<file path="src/rtl/hilo_muldiv_pkg.sv">
// hilo_muldiv_pkg: HL op encodings, unit states and default width
package hilo_muldiv_pkg;
  localparam int WIDTH_DEF = 32;
  typedef enum logic [3:0] {
    HL_NONE  = 4'd0,
    HL_MULT  = 4'd1,
    HL_MULTU = 4'd2,
    HL_DIV   = 4'd3,
    HL_DIVU  = 4'd4,
    HL_MTHI  = 4'd5,
    HL_MTLO  = 4'd6,
    HL_MFHI  = 4'd7,
    HL_MFLO  = 4'd8
  } hl_op_e;
  typedef enum logic [1:0] {
    S_IDLE = 2'd0,
    S_MUL  = 2'd1,
    S_DIV  = 2'd2,
    S_FIX  = 2'd3
  } state_e;
endpackage

</file>
<file path="src/rtl/hilo_muldiv_unit_div_restoring_step.sv">
// div_restoring_step: one combinational shift/subtract step of restoring division
module div_restoring_step #(
  parameter int WIDTH = 32
) (
  input  logic [WIDTH-1:0] rem,
  input  logic [WIDTH-1:0] quo,
  input  logic [WIDTH-1:0] dvs,
  output logic [WIDTH-1:0] rem_n,
  output logic [WIDTH-1:0] quo_n
);
  logic [WIDTH:0] sh, diff;
  assign sh    = {rem, quo[WIDTH-1]};
  assign diff  = sh - {1'b0, dvs};
  assign rem_n = diff[WIDTH] ? sh[WIDTH-1:0] : diff[WIDTH-1:0];
  assign quo_n = {quo[WIDTH-2:0], ~diff[WIDTH]};
endmodule

</file>
<file path="src/rtl/hilo_muldiv_unit.sv">
// hilo_muldiv_unit: EX-stage HI/LO owner with 1-cycle multiply and iterative divide
module hilo_muldiv_unit
  import hilo_muldiv_pkg::*;
#(
  parameter int WIDTH = WIDTH_DEF
) (
  input  logic             clk,
  input  logic             rst,
  input  logic             ex_valid,
  input  logic [3:0]       ex_hlop,
  input  logic [WIDTH-1:0] ex_a,
  input  logic [WIDTH-1:0] ex_b,
  input  logic             flush,
  output logic             stall_req,
  output logic             busy,
  output logic [WIDTH-1:0] hl_dout,
  output logic [WIDTH-1:0] hi,
  output logic [WIDTH-1:0] lo
);
  localparam int CW = $clog2(WIDTH);
  state_e state, state_d;
  logic [WIDTH-1:0] op_a, op_b, rem, rem_n, quo_n, abs_a, abs_b;
  logic [2*WIDTH-1:0] ax, bx, prod;
  logic [CW-1:0] count;
  logic sg, q_neg, r_neg, is_hl, is_mul, is_div, accept, a_neg, b_neg;
  assign is_hl  = ex_hlop != HL_NONE && ex_hlop <= HL_MFLO;
  assign is_mul = ex_hlop == HL_MULT || ex_hlop == HL_MULTU;
  assign is_div = ex_hlop == HL_DIV || ex_hlop == HL_DIVU;
  assign accept = state == S_IDLE && ex_valid && !flush && is_hl;
  assign busy = state != S_IDLE;
  assign stall_req = busy && ex_valid && is_hl && !flush;
  assign hl_dout = ex_hlop == HL_MFHI ? hi : ex_hlop == HL_MFLO ? lo : '0;
  assign a_neg = ex_hlop == HL_DIV && ex_a[WIDTH-1];
  assign b_neg = ex_hlop == HL_DIV && ex_b[WIDTH-1];
  assign abs_a = a_neg ? -ex_a : ex_a;
  assign abs_b = b_neg ? -ex_b : ex_b;
  assign ax = {{WIDTH{sg & op_a[WIDTH-1]}}, op_a};
  assign bx = {{WIDTH{sg & op_b[WIDTH-1]}}, op_b};
  assign prod = ax * bx;
  div_restoring_step #(.WIDTH(WIDTH)) u_step (
    .rem(rem), .quo(op_a), .dvs(op_b), .rem_n(rem_n), .quo_n(quo_n)
  );
  always_comb begin
    state_d = state;
    if (flush) state_d = S_IDLE;
    else if (accept) state_d = is_mul ? S_MUL : is_div ? S_DIV : S_IDLE;
    else if (state == S_MUL || state == S_FIX) state_d = S_IDLE;
    else if (state == S_DIV && count == CW'(WIDTH-1)) state_d = S_FIX;
  end
  always_ff @(posedge clk) begin
    if (rst) begin
      state <= S_IDLE;
      hi    <= '0;
      lo    <= '0;
      op_a  <= '0;
      op_b  <= '0;
      rem   <= '0;
      count <= '0;
      sg    <= 1'b0;
      q_neg <= 1'b0;
      r_neg <= 1'b0;
    end else begin
      state <= state_d;
      if (!flush) begin
        case (state)
          S_IDLE: if (accept) begin
            if (is_mul) begin
              op_a <= ex_a;
              op_b <= ex_b;
              sg   <= ex_hlop == HL_MULT;
            end
            if (is_div) begin
              op_a  <= abs_a;
              op_b  <= abs_b;
              rem   <= '0;
              count <= '0;
              q_neg <= (a_neg ^ b_neg) & |ex_b;
              r_neg <= a_neg;
            end
            if (ex_hlop == HL_MTHI) hi <= ex_a;
            if (ex_hlop == HL_MTLO) lo <= ex_a;
          end
          S_MUL: begin
            hi <= prod[2*WIDTH-1:WIDTH];
            lo <= prod[WIDTH-1:0];
          end
          S_DIV: begin
            rem   <= rem_n;
            op_a  <= quo_n;
            count <= count + 1'b1;
          end
          default: begin
            lo <= q_neg ? -op_a : op_a;
            hi <= r_neg ? -rem : rem;
          end
        endcase
      end
    end
  end
endmodule

</file>
<file path="config.mk">
export PLATFORM = asap7
export DESIGN_NAME = hilo_muldiv_unit
export DESIGN_NICKNAME = d
export VERILOG_FILES = /design/src/rtl/hilo_muldiv_pkg.sv /design/src/rtl/hilo_muldiv_unit_div_restoring_step.sv /design/src/rtl/hilo_muldiv_unit.sv
export SDC_FILE = /design/constraint.sdc
export NUM_CORES = 2
export LEC_CHECK = 0
export BUFFER_PORTS_ARGS = -buffer_cell BUFx4_ASAP7_75t_R
export CORE_ASPECT_RATIO = 0.5
export CORE_UTILIZATION = 25
export CORNER = WC
export CTS_CLUSTER_DIAMETER = 40
export DETAILED_ROUTE_END_ITERATION = 7
export GPL_ROUTABILITY_DRIVEN = 0
export SYNTH_ARGS = -nofsm -noshare
export SYNTH_HDL_FRONTEND = slang
export SYNTH_SLANG_ARGS = --single-unit
</file>
<file path="constraint.sdc">
# times in ps, capacitances in fF
create_clock -name clk -period 2360 [get_ports clk]
set_clock_uncertainty 10 [all_clocks]
set_input_delay 472 -clock clk [delete_from_list [all_inputs] [get_ports clk]]
set_output_delay 472 -clock clk [all_outputs]
set_load 1 [all_outputs]
</file>
==> results.md <==
Routing:
- The post-route DRC violation count is 0.
- For this block, the initial DRC count from the detailed router was 1242.
- After detailed routing, the M3 layer carries 10900 um of wire.
- After detailed routing, the total wire length is around 21000 um.
- The count of nets left with antenna violations once routing finished came out at 0.
- For this block, the via count after detailed routing is 53900.
- The M4 wire length is 2410 um.
- The first detailed-routing pass ran for 4 iterations.
- Dividing the detail-routed via count by the number of cells gives 7.39.
- The routed wirelength normalized by instance count is 2.83 um.
- The top layer reached by signal wires is M6.
- After detailed routing, the wire length on M2 is 6770 um.

Synth:
- The average instance in the mapped netlist occupies 0.106 sq um.
- In this run the cell area of the synthesized design comes to 745 sq um.
- By area the synthesized netlist is led by FAx1_ASAP7_75t_R 28%, NOR2x1_ASAP7_75t_R 12%, INVx1_ASAP7_75t_R 11%, XNOR2x2_ASAP7_75t_R 8.0%, DFFHQNx1_ASAP7_75t_R 6.7%.
- The leading area contributor after synthesis is FAx1_ASAP7_75t_R.
- The XOR/XNOR share of the synthesized area is 0.126.
- Of the post-synthesis cell area, the dominant cell type holds 0.284.
- Of the total synthesized cell area, the portion taken by AND, OR, NAND and NOR gates is 0.221.
- The sequential share of the synthesized area is 0.0666.
- Synthesis produced a netlist with a net count of 8117.
- The largest family of logic cells by synthesized area is adder cells.
- The number of warnings issued by yosys is 1.
- Synthesis handed over a netlist of 7009 instances.
- Synthesis inferred 170 register bits.
- Of the total synthesized cell area, the portion taken by full adders, half adders and majority gates is 0.308.
- The compound-cell area share of the yosys netlist is 0.113.
- The number of different library cells used by synthesis comes to 40.

Setup path:
- Along the worst path, the maximum fanout reaches 20.
- The largest delay contributor family on the critical path is compound AO/OA/AOI/OAI gates.
- The worst setup path category is flop to flop.
- In this run the register-to-register setup slack is 352 ps.
- Counting cells, the worst reg-to-reg path comes to 29.
- The data arrival time at the worst-slack endpoint is 2070 ps.
- The capturing point of the worst reg2reg path is hi[22]$_SDFFE_PP0P_.
- The element type at the critical path end is a flop.
- The slowest stage of the critical path belongs to the cell FAx1_ASAP7_75t_R.
- The startpoint of the worst-slack reg-to-reg timing path is op_a[5]$_SDFFE_PP0P_.
- The worst endpoint required time is 2422 ps.
- The worst setup path is launched from a flop.
- The critical path contains buffers and inverters numbering 3 combined.
- The most numerous cell type found on the critical path is FAx1_ASAP7_75t_R.
- In this design, the stage delay of the slowest critical-path cell is 211 ps.

Power and ir drop:
- Dividing total power by cell area gives a power density of 318 nW/um^2.
- The largest vdd supply drop is 677 uV.
- The total power is approximately 240 uW.
- Summed over all cells, the static leakage comes to 10.7 uW.

Timing:
- On the final layout, the worst hold slack is 90.1 ps.
- Summed over all failing endpoints, the final setup total negative slack is 0 ps.
- The clock period could shrink to 2008 ps.
- The worst-margin pin slew is 284 ps.
- Of the available clock period, the critical path in the final layout requires 0.851.
- Timing would allow up to 498 MHz.
- The relative slew slack is 0.112.
- The final number of setup-violating endpoints is 0.
- The total count of hold-check failures in the final report is 0.
- Setup repair after global routing left no endpoint under its margin.
- The number of pins exceeding their max-slew limit in the final report is 0.

Final layout:
- The layout net count is 7895.
- The antenna diode count is 0.
- The fraction of layout cells with a size suffix above 1 is 0.264.
- The library cells used most frequently in the layout, excluding fill and tap cells, are 1945 x INVx1_ASAP7_75t_R, 1047 x NOR2x1_ASAP7_75t_R, 1036 x FAx1_ASAP7_75t_R.
- The most common cell after layout, fill and taps aside is INVx1_ASAP7_75t_R.
- Compared with the post-synthesis result, the final layout area differs by 2.06%.

Clock network:
- The cell chosen for the clock root is BUFx16f_ASAP7_75t_R.
- In this run the post-CTS setup repair buffer count came out at 0.
- For this design, the CTS-stage hold fixing added 0 buffers.
- The buffer levels on the longest clock path is 2.
- The worst-skew pair later-pin latency is 97 ps.
- Once the clock tree was built, the resizer swapped 0 gates to a different size.
- For this design, the sink count on the clock tree is 170.
- Clock-pin slew was measured on the worst setup and hold paths at 20 ps.
- In this run the number of H-tree levels came out at 4.
- TritonCTS built the clock tree.
- The TritonCTS buffer count is 17.

Floorplanning:
- In this run the count of I/O pins placed on the die edge is 170.
- The die footprint is around 3200 sq um.
- The overall die width is just under 80 um.
- The initial utilization of the core area, before any placement, comes to 0.252.
- Measured along the y axis, the die boundary spans 40.6 um.
- The area of the core region is 2960 sq um.
- The floorplan has 142 rows.

GRT:
- The largest net degree at the start of global routing is 79.
- The via count of the first global-routing pass is a little over 50000.
- The first global-routing pass estimated 30600 um of wire.
- Global routing finished with a remaining overflow of 0.
- For this run, the total global-route usage over all layers was measured as 0.0772.

Min path:
- The class of the most critical hold timing path is flop to flop.
- Along the worst hold path, the cell count comes to 1.
- The worst hold path begins at lo[6]$_SDFFE_PP0P_.
- The worst hold path terminates at lo[6]$_SDFFE_PP0P_.

Run status:
- The flow ran to the end, and the final reports show no timing, DRC or antenna violations.

Placed design:
- During placement, the flow inserted port buffers numbering 169.
- Once detailed placement completed, the half-perimeter wirelength came to 16900 um.

Run:
- Across the run, the number of max-cap violations was 0.
-- layer usage --
metal,GRT usage,up-vias
M1,-,17700
M2,0.169,32000
M3,0.169,3793
M4,0.0210,441
M5,0.0131,2
M6,0,0
M7,0.0000856,-
-- cells in the mapped netlist, drive strengths merged --
master	instances
OAI21	52
AND3	81
AOI21	42
AOI211	10
XOR2	212
OR4	25
NOR3	3
AOI22	4
NOR2	1047
NAND3	3
OA31	1
OAI22	41
AO221	46
OA222	3
OR2	216
FA	1036
AOI221	2
XNOR2	372
AO31	5
INV	1951
AO22	10
NAND2	191
OA22	2
OR5	11
AND4	11
AND5	11
BUF	514
OA21	151
OA211	139
AO21	202
AND2	165
AO32	34
OR3	101
AO211	1
DFFHQN	170
MAJ	139
AO222	5
-- sequential cells by signal, indices dropped and copies added (netlist names) --
signal,flops
hi,32
lo,32
op_a,32
op_b,32
rem,32
count,5
state,2
q_neg,1
r_neg,1
sg,1
-- worst max-delay path by stage --
| stage | end | cells after the start | slack [ps] | start |
|---|---|---|---|---|
| floorplan | hi[22]$_SDFFE_PP0P_ | 35 | 439 | op_a[1]$_SDFFE_PP0P_ |
| global placement | hi[22]$_SDFFE_PP0P_ | 29 | 379 | op_a[5]$_SDFFE_PP0P_ |
| detailed placement | hi[22]$_SDFFE_PP0P_ | 29 | 376 | op_a[5]$_SDFFE_PP0P_ |
| CTS | hi[22]$_SDFFE_PP0P_ | 29 | 374 | op_a[5]$_SDFFE_PP0P_ |
| global route | hi[22]$_SDFFE_PP0P_ | 29 | 294 | op_a[5]$_SDFFE_PP0P_ |
| finish | hi[22]$_SDFFE_PP0P_ | 29 | 352 | op_a[5]$_SDFFE_PP0P_ |
-- stage by stage --
stage / worst slack (ps) / area [sq um] / cells / util
global route: 294 / 760 / 7300 / 0.257
finish: 352 / 760 / 7300 / 0.257
global placement: 379 / 750 / 7268 / 0.253
CTS: 374 / 760 / 7300 / 0.257
floorplan: 439 / 745 / 7009 / -
detailed placement: 376 / 750 / 7268 / 0.253
-- power breakdown --
part,total (uW),switching (uW),internal [uW]
clock,106,33.3,72.4
combinational,62.7,28.2,24.5
sequential,73.4,4.10,68.9
-- area by class of cell --
| type | count | area [sq um] |
|---|---|---|
| sequential | 170 | 50.7 |
| multi-input combinational | 4374 | 572 |
| inverter | 1951 | 85.5 |
| timing repair buffer | 273 | 26.4 |
| clock inverter | 7 | 1.15 |
| clock buffer | 25 | 9.45 |
| tap | 500 | 14.6 |
| fill | 13300 | 2200 |
-- worst reg2reg max path: cells and delay by family, from the launching register on --
family          cells  stage delay, ps
flops               1             176
buf+inv             3             198
xor+xnor            3             173
compound gates     14             655
fa+ha+maj           6             619
simple gates        3             154
-- logic make-up (layout without fill, tap and decap cells) --
| kind of cell | Yosys count | count (layout) |
|---|---|---|
| and+or+nand+nor | 1865 | 1865 |
| AOI/OAI and AO/OA | 750 | 750 |
| adders and majority gates | 1175 | 1175 |
| xor gates and xnor gates | 584 | 584 |
| DFF | 170 | 170 |
| buffers and inverters | 2465 | 2256 |
(Power assumes the default switching activity.)
